**config.mk**
```make
export PLATFORM = asap7
export DESIGN_NAME = ewb_multi
export DESIGN_NICKNAME = d
export VERILOG_FILES = /design/src/rtl/ewb_multi.sv
export SDC_FILE = /design/constraint.sdc
export NUM_CORES = 2
export LEC_CHECK = 0
export ABC_CLOCK_PERIOD_IN_PS = 970
export BUFFER_PORTS_ARGS = -buffer_cell BUFx2_ASAP7_75t_R
export CELL_PAD_IN_SITES_DETAIL_PLACEMENT = 1
export CELL_PAD_IN_SITES_GLOBAL_PLACEMENT = 1
export CORE_AREA = 1 1 51 51.2
export CORNER = TC
export CTS_BUF_LIST = BUFx4_ASAP7_75t_R BUFx8_ASAP7_75t_R
export DETAILED_ROUTE_END_ITERATION = 12
export DIE_AREA = 0 0 52 52.2
export PLACE_DENSITY = 0.95
export SLEW_MARGIN = 20
export SYNTH_ARGS = -nofsm -noshare
export SYNTH_HDL_FRONTEND = slang
export SYNTH_SLANG_ARGS = --single-unit
```
**constraint.sdc**
```tcl
# times in ps, capacitances in fF
create_clock -name clk -period 970 [get_ports clk]
set_clock_uncertainty 15 [all_clocks]
set_input_delay 194 -clock clk [delete_from_list [all_inputs] [get_ports clk]]
set_output_delay 194 -clock clk [all_outputs]
set_load 5 [all_outputs]
```
**src/rtl/ewb_multi.sv**
```systemverilog
// Eviction write buffer: a FIFO of up to DEPTH dirty lines sitting between the
// L1 memory port and the next level. Evictions are absorbed and coalesced,
// reads that hit a buffered line are served locally, and lines drain to
// memory oldest-first once the port has been idle for DRAIN_DELAY cycles.
module ewb_multi #(
    parameter int unsigned DEPTH       = 4,
    parameter int unsigned LINE_W      = 256,
    parameter int unsigned ADDR_W      = 32,
    parameter int unsigned OFFSET_W    = 5,
    parameter int unsigned DRAIN_DELAY = 2
) (
    input  logic              clk,
    input  logic              rst,
    input  logic              ewb_read,
    input  logic              ewb_write,
    input  logic [ADDR_W-1:0] ewb_addr,
    input  logic [LINE_W-1:0] ewb_wdata,
    output logic [LINE_W-1:0] ewb_rdata,
    output logic              ewb_resp,
    output logic              ewb_full,
    output logic              ewb_empty,
    input  logic [LINE_W-1:0] line_o,
    output logic [LINE_W-1:0] line_i,
    input  logic              resp_o,
    output logic [ADDR_W-1:0] address_i,
    output logic              read_i,
    output logic              write_i
);

    localparam int unsigned TAG_W = ADDR_W - OFFSET_W;
    localparam int unsigned PTR_W = (DEPTH > 1) ? $clog2(DEPTH) : 1;
    localparam int unsigned CNT_W = $clog2(DEPTH + 1);
    localparam int unsigned DLY_W = 4;

    typedef enum logic [2:0] {
        S_IDLE    = 3'd0,
        S_RESP    = 3'd1,
        S_RD_MEM  = 3'd2,
        S_RD_DONE = 3'd3,
        S_DRAIN   = 3'd4
    } state_t;

    state_t             r_state;
    state_t             w_state_nxt;

    logic [TAG_W-1:0]   r_tag  [DEPTH];
    logic [LINE_W-1:0]  r_data [DEPTH];
    logic [DEPTH-1:0]   r_valid;
    logic [PTR_W-1:0]   r_head;
    logic [PTR_W-1:0]   r_tail;
    logic [CNT_W-1:0]   r_count;
    logic [DLY_W-1:0]   r_dly;

    logic               r_resp;
    logic               r_read;
    logic               r_write;
    logic               r_full;
    logic               r_empty;
    logic [ADDR_W-1:0]  r_addr;
    logic [LINE_W-1:0]  r_line;
    logic [LINE_W-1:0]  r_rdata;

    logic [TAG_W-1:0]   w_req_tag;
    logic               w_hit;
    logic [PTR_W-1:0]   w_hit_idx;
    logic               w_is_full;
    logic               w_do_ovw;
    logic               w_do_enq;
    logic               w_do_rhit;
    logic               w_do_deq;
    logic [DLY_W-1:0]   w_dly_nxt;
    logic [CNT_W-1:0]   w_count_nxt;
    logic               w_unused_ok;

    assign w_req_tag   = ewb_addr[ADDR_W-1:OFFSET_W];
    assign w_is_full   = (r_count == CNT_W'(DEPTH));
    assign w_unused_ok = ^ewb_addr[OFFSET_W-1:0];

    assign ewb_rdata = r_rdata;
    assign ewb_resp  = r_resp;
    assign ewb_full  = r_full;
    assign ewb_empty = r_empty;
    assign line_i    = r_line;
    assign address_i = r_addr;
    assign read_i    = r_read;
    assign write_i   = r_write;

    function automatic logic [PTR_W-1:0] ptr_inc(input logic [PTR_W-1:0] p);
        return (p == PTR_W'(DEPTH - 1)) ? '0 : p + PTR_W'(1);
    endfunction

    // Associative tag lookup; coalescing keeps it to at most one hit
    always_comb begin
        w_hit     = 1'b0;
        w_hit_idx = '0;
        for (int unsigned i = 0; i < DEPTH; i++) begin
            if (r_valid[i] && (r_tag[i] == w_req_tag)) begin
                w_hit     = 1'b1;
                w_hit_idx = PTR_W'(i);
            end
        end
    end

    // State register
    always_ff @(posedge clk) begin
        if (rst) r_state <= S_IDLE;
        else     r_state <= w_state_nxt;
    end

    // Next-state: writes beat reads, requests beat background drain
    always_comb begin
        w_state_nxt = r_state;
        case (r_state)
            S_IDLE: begin
                if (ewb_write) begin
                    w_state_nxt = (w_hit || !w_is_full) ? S_RESP : S_DRAIN;
                end else if (ewb_read) begin
                    w_state_nxt = w_hit ? S_RESP : S_RD_MEM;
                end else if ((r_count != '0) && (r_dly == DLY_W'(DRAIN_DELAY))) begin
                    w_state_nxt = S_DRAIN;
                end
            end
            S_RESP:    w_state_nxt = S_IDLE;
            S_RD_MEM:  if (resp_o) w_state_nxt = S_RD_DONE;
            S_RD_DONE: w_state_nxt = S_IDLE;
            S_DRAIN:   if (resp_o) w_state_nxt = S_IDLE;
            default:   w_state_nxt = S_IDLE;
        endcase
    end

    // Per-state actions on the buffer and the drain-delay counter
    always_comb begin
        w_do_ovw  = 1'b0;
        w_do_enq  = 1'b0;
        w_do_rhit = 1'b0;
        w_do_deq  = 1'b0;
        w_dly_nxt = r_dly;
        case (r_state)
            S_IDLE: begin
                if (ewb_write || ewb_read) begin
                    w_dly_nxt = '0;
                    if (ewb_write) begin
                        if (w_hit)           w_do_ovw = 1'b1;
                        else if (!w_is_full) w_do_enq = 1'b1;
                    end else if (w_hit) begin
                        w_do_rhit = 1'b1;
                    end
                end else if (r_count != '0) begin
                    if (r_dly != DLY_W'(DRAIN_DELAY)) w_dly_nxt = r_dly + DLY_W'(1);
                end else begin
                    w_dly_nxt = '0;
                end
            end
            S_DRAIN: begin
                if (resp_o) begin
                    w_do_deq  = 1'b1;
                    w_dly_nxt = '0;
                end
            end
            default: ;
        endcase
        w_count_nxt = r_count;
        if (w_do_enq)      w_count_nxt = r_count + CNT_W'(1);
        else if (w_do_deq) w_count_nxt = r_count - CNT_W'(1);
    end

    // Control registers, pointers and registered port outputs
    always_ff @(posedge clk) begin
        if (rst) begin
            r_valid <= '0;
            r_head  <= '0;
            r_tail  <= '0;
            r_count <= '0;
            r_dly   <= '0;
            r_resp  <= 1'b0;
            r_read  <= 1'b0;
            r_write <= 1'b0;
            r_full  <= 1'b0;
            r_empty <= 1'b1;
            r_addr  <= '0;
            r_line  <= '0;
            r_rdata <= '0;
        end else begin
            r_dly   <= w_dly_nxt;
            r_count <= w_count_nxt;
            r_full  <= (w_count_nxt == CNT_W'(DEPTH));
            r_empty <= (w_count_nxt == '0);
            r_resp  <= (w_state_nxt == S_RESP) || (w_state_nxt == S_RD_DONE);
            r_read  <= (w_state_nxt == S_RD_MEM);
            r_write <= (w_state_nxt == S_DRAIN);
            if (w_do_enq) begin
                r_valid[r_tail] <= 1'b1;
                r_tail          <= ptr_inc(r_tail);
            end
            if (w_do_deq) begin
                r_valid[r_head] <= 1'b0;
                r_head          <= ptr_inc(r_head);
            end
            if (w_do_rhit) begin
                r_rdata <= r_data[w_hit_idx];
            end else if ((r_state == S_RD_MEM) && resp_o) begin
                r_rdata <= line_o;
            end
            if ((r_state == S_IDLE) && (w_state_nxt == S_RD_MEM)) begin
                r_addr <= {w_req_tag, {OFFSET_W{1'b0}}};
            end
            if ((r_state == S_IDLE) && (w_state_nxt == S_DRAIN)) begin
                r_addr <= {r_tag[r_head], {OFFSET_W{1'b0}}};
                r_line <= r_data[r_head];
            end
        end
    end

    // Line storage; contents are only meaningful where the valid bit is set
    always_ff @(posedge clk) begin
        if (w_do_enq) begin
            r_tag[r_tail]  <= w_req_tag;
            r_data[r_tail] <= ewb_wdata;
        end
        if (w_do_ovw) begin
            r_data[w_hit_idx] <= ewb_wdata;
        end
    end

endmodule

```
==> flow_summary.ini <==
[run_status]
outcome = completed

[synthesis]
async_reset_ff_share_pct = 0
synth-seq-area-share_pct = 38.9
synthTopCellsByArea = DFFHQNx1 (39%), AO21x1 (12%), OA211x2 (7.5%), OA21x2 (6.8%), NAND2x1 (5.9%)
synthesis.area_mm2 = 0.00127
ys_seq_elements = 1694
synth_top_area_cell = DFFHQNx1
synth_warnings = 1
dominantRegCellSynth = DFFHQNx1
synth_top_area_share_pct = 38.9
synthCells = 10400
ys_types = 42
avgSynthCellArea_um2 = 0.122

[worst_hold_path]
min_path_type = register to register
hold_depth = 1

[grt]
grt_max_degree = 157
grt_pass1_vias = 96500
grt_use_total_pct = 17.4
grt.overflow.total = 0
grt_pass1_wl_mm = 58.9

[placed_design]
hpwlAfterDp_mm = 26.2
port_buffers = 1087
gp_congestion = 0.614

[detailed_routing]
wirelength_mm = 41.2
firstDrtPassIters = 6
final_antenna_net_count = 0
routedWlPerCell_um = 3.56
drc_errors = 0
drtIter0Drc = 2507
via_count = 103000
vias_per_cell = 8.92

[pwr]
p_leak_uw = 1.31
max-vdd-ir-drop_mv = 1.82
p_clk_share_pct = 23.5
pwr-share-comb_pct = 27.9
p_int_uw = 5360
power_switching_share_pct = 29.8
p_switching_uw = 2270
seqPwrFrac_pct = 48.6
power_density_mw_per_mm2 = 5560

[layout]
fin_nets = 11500
antennaDiodeCount = 0
synthToLayoutAreaGrowth_pct = 8.16
drive_gt1_share_pct = 34.4

[sta]
fin_crit_ps = 797
finalHoldViolCount = 0
finalCritPeriodShare_pct = 82.2
rsz0062_at_grt = no
worst_hold_slack_ps = 47.3
timing.setup.tns_ps = 0
relSlewSlack_pct = 12.0
final_max_slew_viol_count = 0
worstMarginPinSlew_ps = 282
fmax_mhz = 1250
finalSetupViolCount = 0

[cts]
clock_path_buffers = 3
cts_setup_buffers = 0
cts_made_buffers = 199
cts-root-buf = BUFx8
worstSkewPairLatency_ps = 124
clk_pin_slew_ps = 16
clock_sinks = 1694
cts_tree = done
cts_hold_buf = 0
htreeDepth = 4
postCtsResizedCells = 0

[setup_path]
slowest_delay_ps = 87
critPathKind = primary input to register
cp_slowest_cell = BUFx3
rr_worst_depth = 12
required_ps = 1060
startpoint_type = primary input
crit_chain = BUFx2 > XOR2x2 > AND4x1 > AND4x1 > AND3x1 > NOR3x1 > AO21x2 > BUFx10 > BUFx24 > BUFx24 > BUFx3 > AO21x1 > OA211x2
critPathMaxFanout = 83
worstSetupEndpointType = register
crit_arrival_ps = 888

[floorplan]
boundaryPins = 1098
std_cell_rows = 185
die_y_um = 52.2
start_util_pct = 50.9
die_w_um = 52
core_area_mm2 = 0.00250
design.die.area_mm2 = 0.00271

[job]
maxCapViolations = 0
-- per-layer routing --
metal | GRT usage (%) | up-vias | routed length [um]
M2 | 35.9 | 56500 | 12300
M4 | 6.80 | 1221 | 6640
M7 | 0.0304 | - | 33
M5 | 5.04 | 54 | 1900
M3 | 36.7 | 9051 | 20200
M1 | - | 36400 | -
M6 | 0.233 | 28 | 85
-- final cells by class --
cell class	count	area, um2
clock buffer	320	51.0
clock inverter	36	3.73
fill	17200	1120
inverter	1135	49.8
multi-input combinational	6621	652
sequential	1694	494
tap	463	13.5
tie	5	0.219
timing repair buffer	1292	109
-- power by group through the flow --
| stage | sequential (uW) | combinational (uW) | clock, uW |
|---|---|---|---|
| 6_report | 3710 | 2130 | 1790 |
| 5_1_grt | 3740 | 2200 | 1850 |
| 4_1_cts | 3700 | 2100 | 1780 |
| 3_5_place_dp | 3760 | 2070 | 0 |
| 3_3_place_gp | 3730 | 2020 | 0 |
| 2_1_floorplan | 3690 | 1800 | 0 |
-- cell usage in the layout, fill, tap and decap left out, types with 69 or more instances in the layout --
master	n
BUFx8	252
NOR2x1	605
AOI211x1	284
OR3x1	270
AO21x2	116
AND3x1	534
BUFx3	111
DFFHQNx1	1691
OA21x2	846
NAND2x1	852
AO21x1	1793
AND2x2	301
INVx1	1132
BUFx4	69
BUFx2	1086
OA211x2	814
-- cells by family after synthesis --
family	Yosys count	share of synthesized area, %
AOI/OAI and AO/OA	3914	32.1
buffers and inverters	2106	9.71
xor gates and xnor gates	77	0.990
other	1	0.00344
DFF	1694	38.9
and+or+nand+nor	2630	18.3
-- cells in the mapped netlist, types with 3 or more instances --
| master | count |
|---|---|
| OR2x2 | 13 |
| XNOR2x2 | 31 |
| NAND3x1 | 3 |
| BUFx4f | 10 |
| NOR2x1 | 605 |
| BUFx6f | 5 |
| OA22x2 | 3 |
| XOR2x2 | 31 |
| NOR3x1 | 6 |
| AOI221x1 | 4 |
| NAND2x1 | 852 |
| OR3x1 | 270 |
| AO32x1 | 16 |
| INVx1 | 1135 |
| XNOR2x1 | 15 |
| BUFx3 | 140 |
| AND2x2 | 301 |
| AO21x2 | 114 |
| AND3x1 | 534 |
| AND5x1 | 5 |
| OA21x2 | 846 |
| AO21x1 | 1795 |
| AO221x1 | 6 |
| AND4x1 | 16 |
| AOI211x1 | 284 |
| DFFHQNx1 | 1694 |
| AOI21x1 | 7 |
| OA211x2 | 814 |
| OR5x1 | 6 |
| OR4x1 | 16 |
| AO22x1 | 14 |
| BUFx2 | 816 |
-- path summary, 6_finish.rpt --
check / from / endpoint / slack, ps
max: ewb_addr[17] / line_i[123] / 173
min: r_valid[1] / r_valid[1] / 47
max reg2reg: r_tag[3][6] / line_i[123] / 217
min reg2reg: r_valid[1] / r_valid[1] / 47
-- per-stage QoR --
stage               total power [uW]  area [um2]  utilization [%]  setup slack (ps)  instances
global placement                5750        1310             52.5              99.3      11200
finish                          7630        1370             55.0               173      11600
floorplan                       5500        1270                -               385      10400
CTS                             7580        1370             54.8               257      11600
global route                    7790        1370             55.0               169      11600
detailed placement              5830        1310             52.6               125      11200
-- state kept, by name, indices dropped and copies added, names as in the netlist, 2 cells and up, named ones only --
register / cells
r_state: 3
r_tail: 2
r_data: 1024
r_count: 3
r_valid: 4
r_head: 2
line_i: 256
r_tag: 108
r_dly: 4
address_i: 27
ewb_rdata: 256
-- worst max-delay path, delay by kind of cell --
family	cells	cell delay [ps]
and+or+nand+nor	4	163
AOI/OAI and AO/OA	3	135
xor gates and xnor gates	1	42
buffers and inverters	5	242
(Power assumes the default switching activity.)
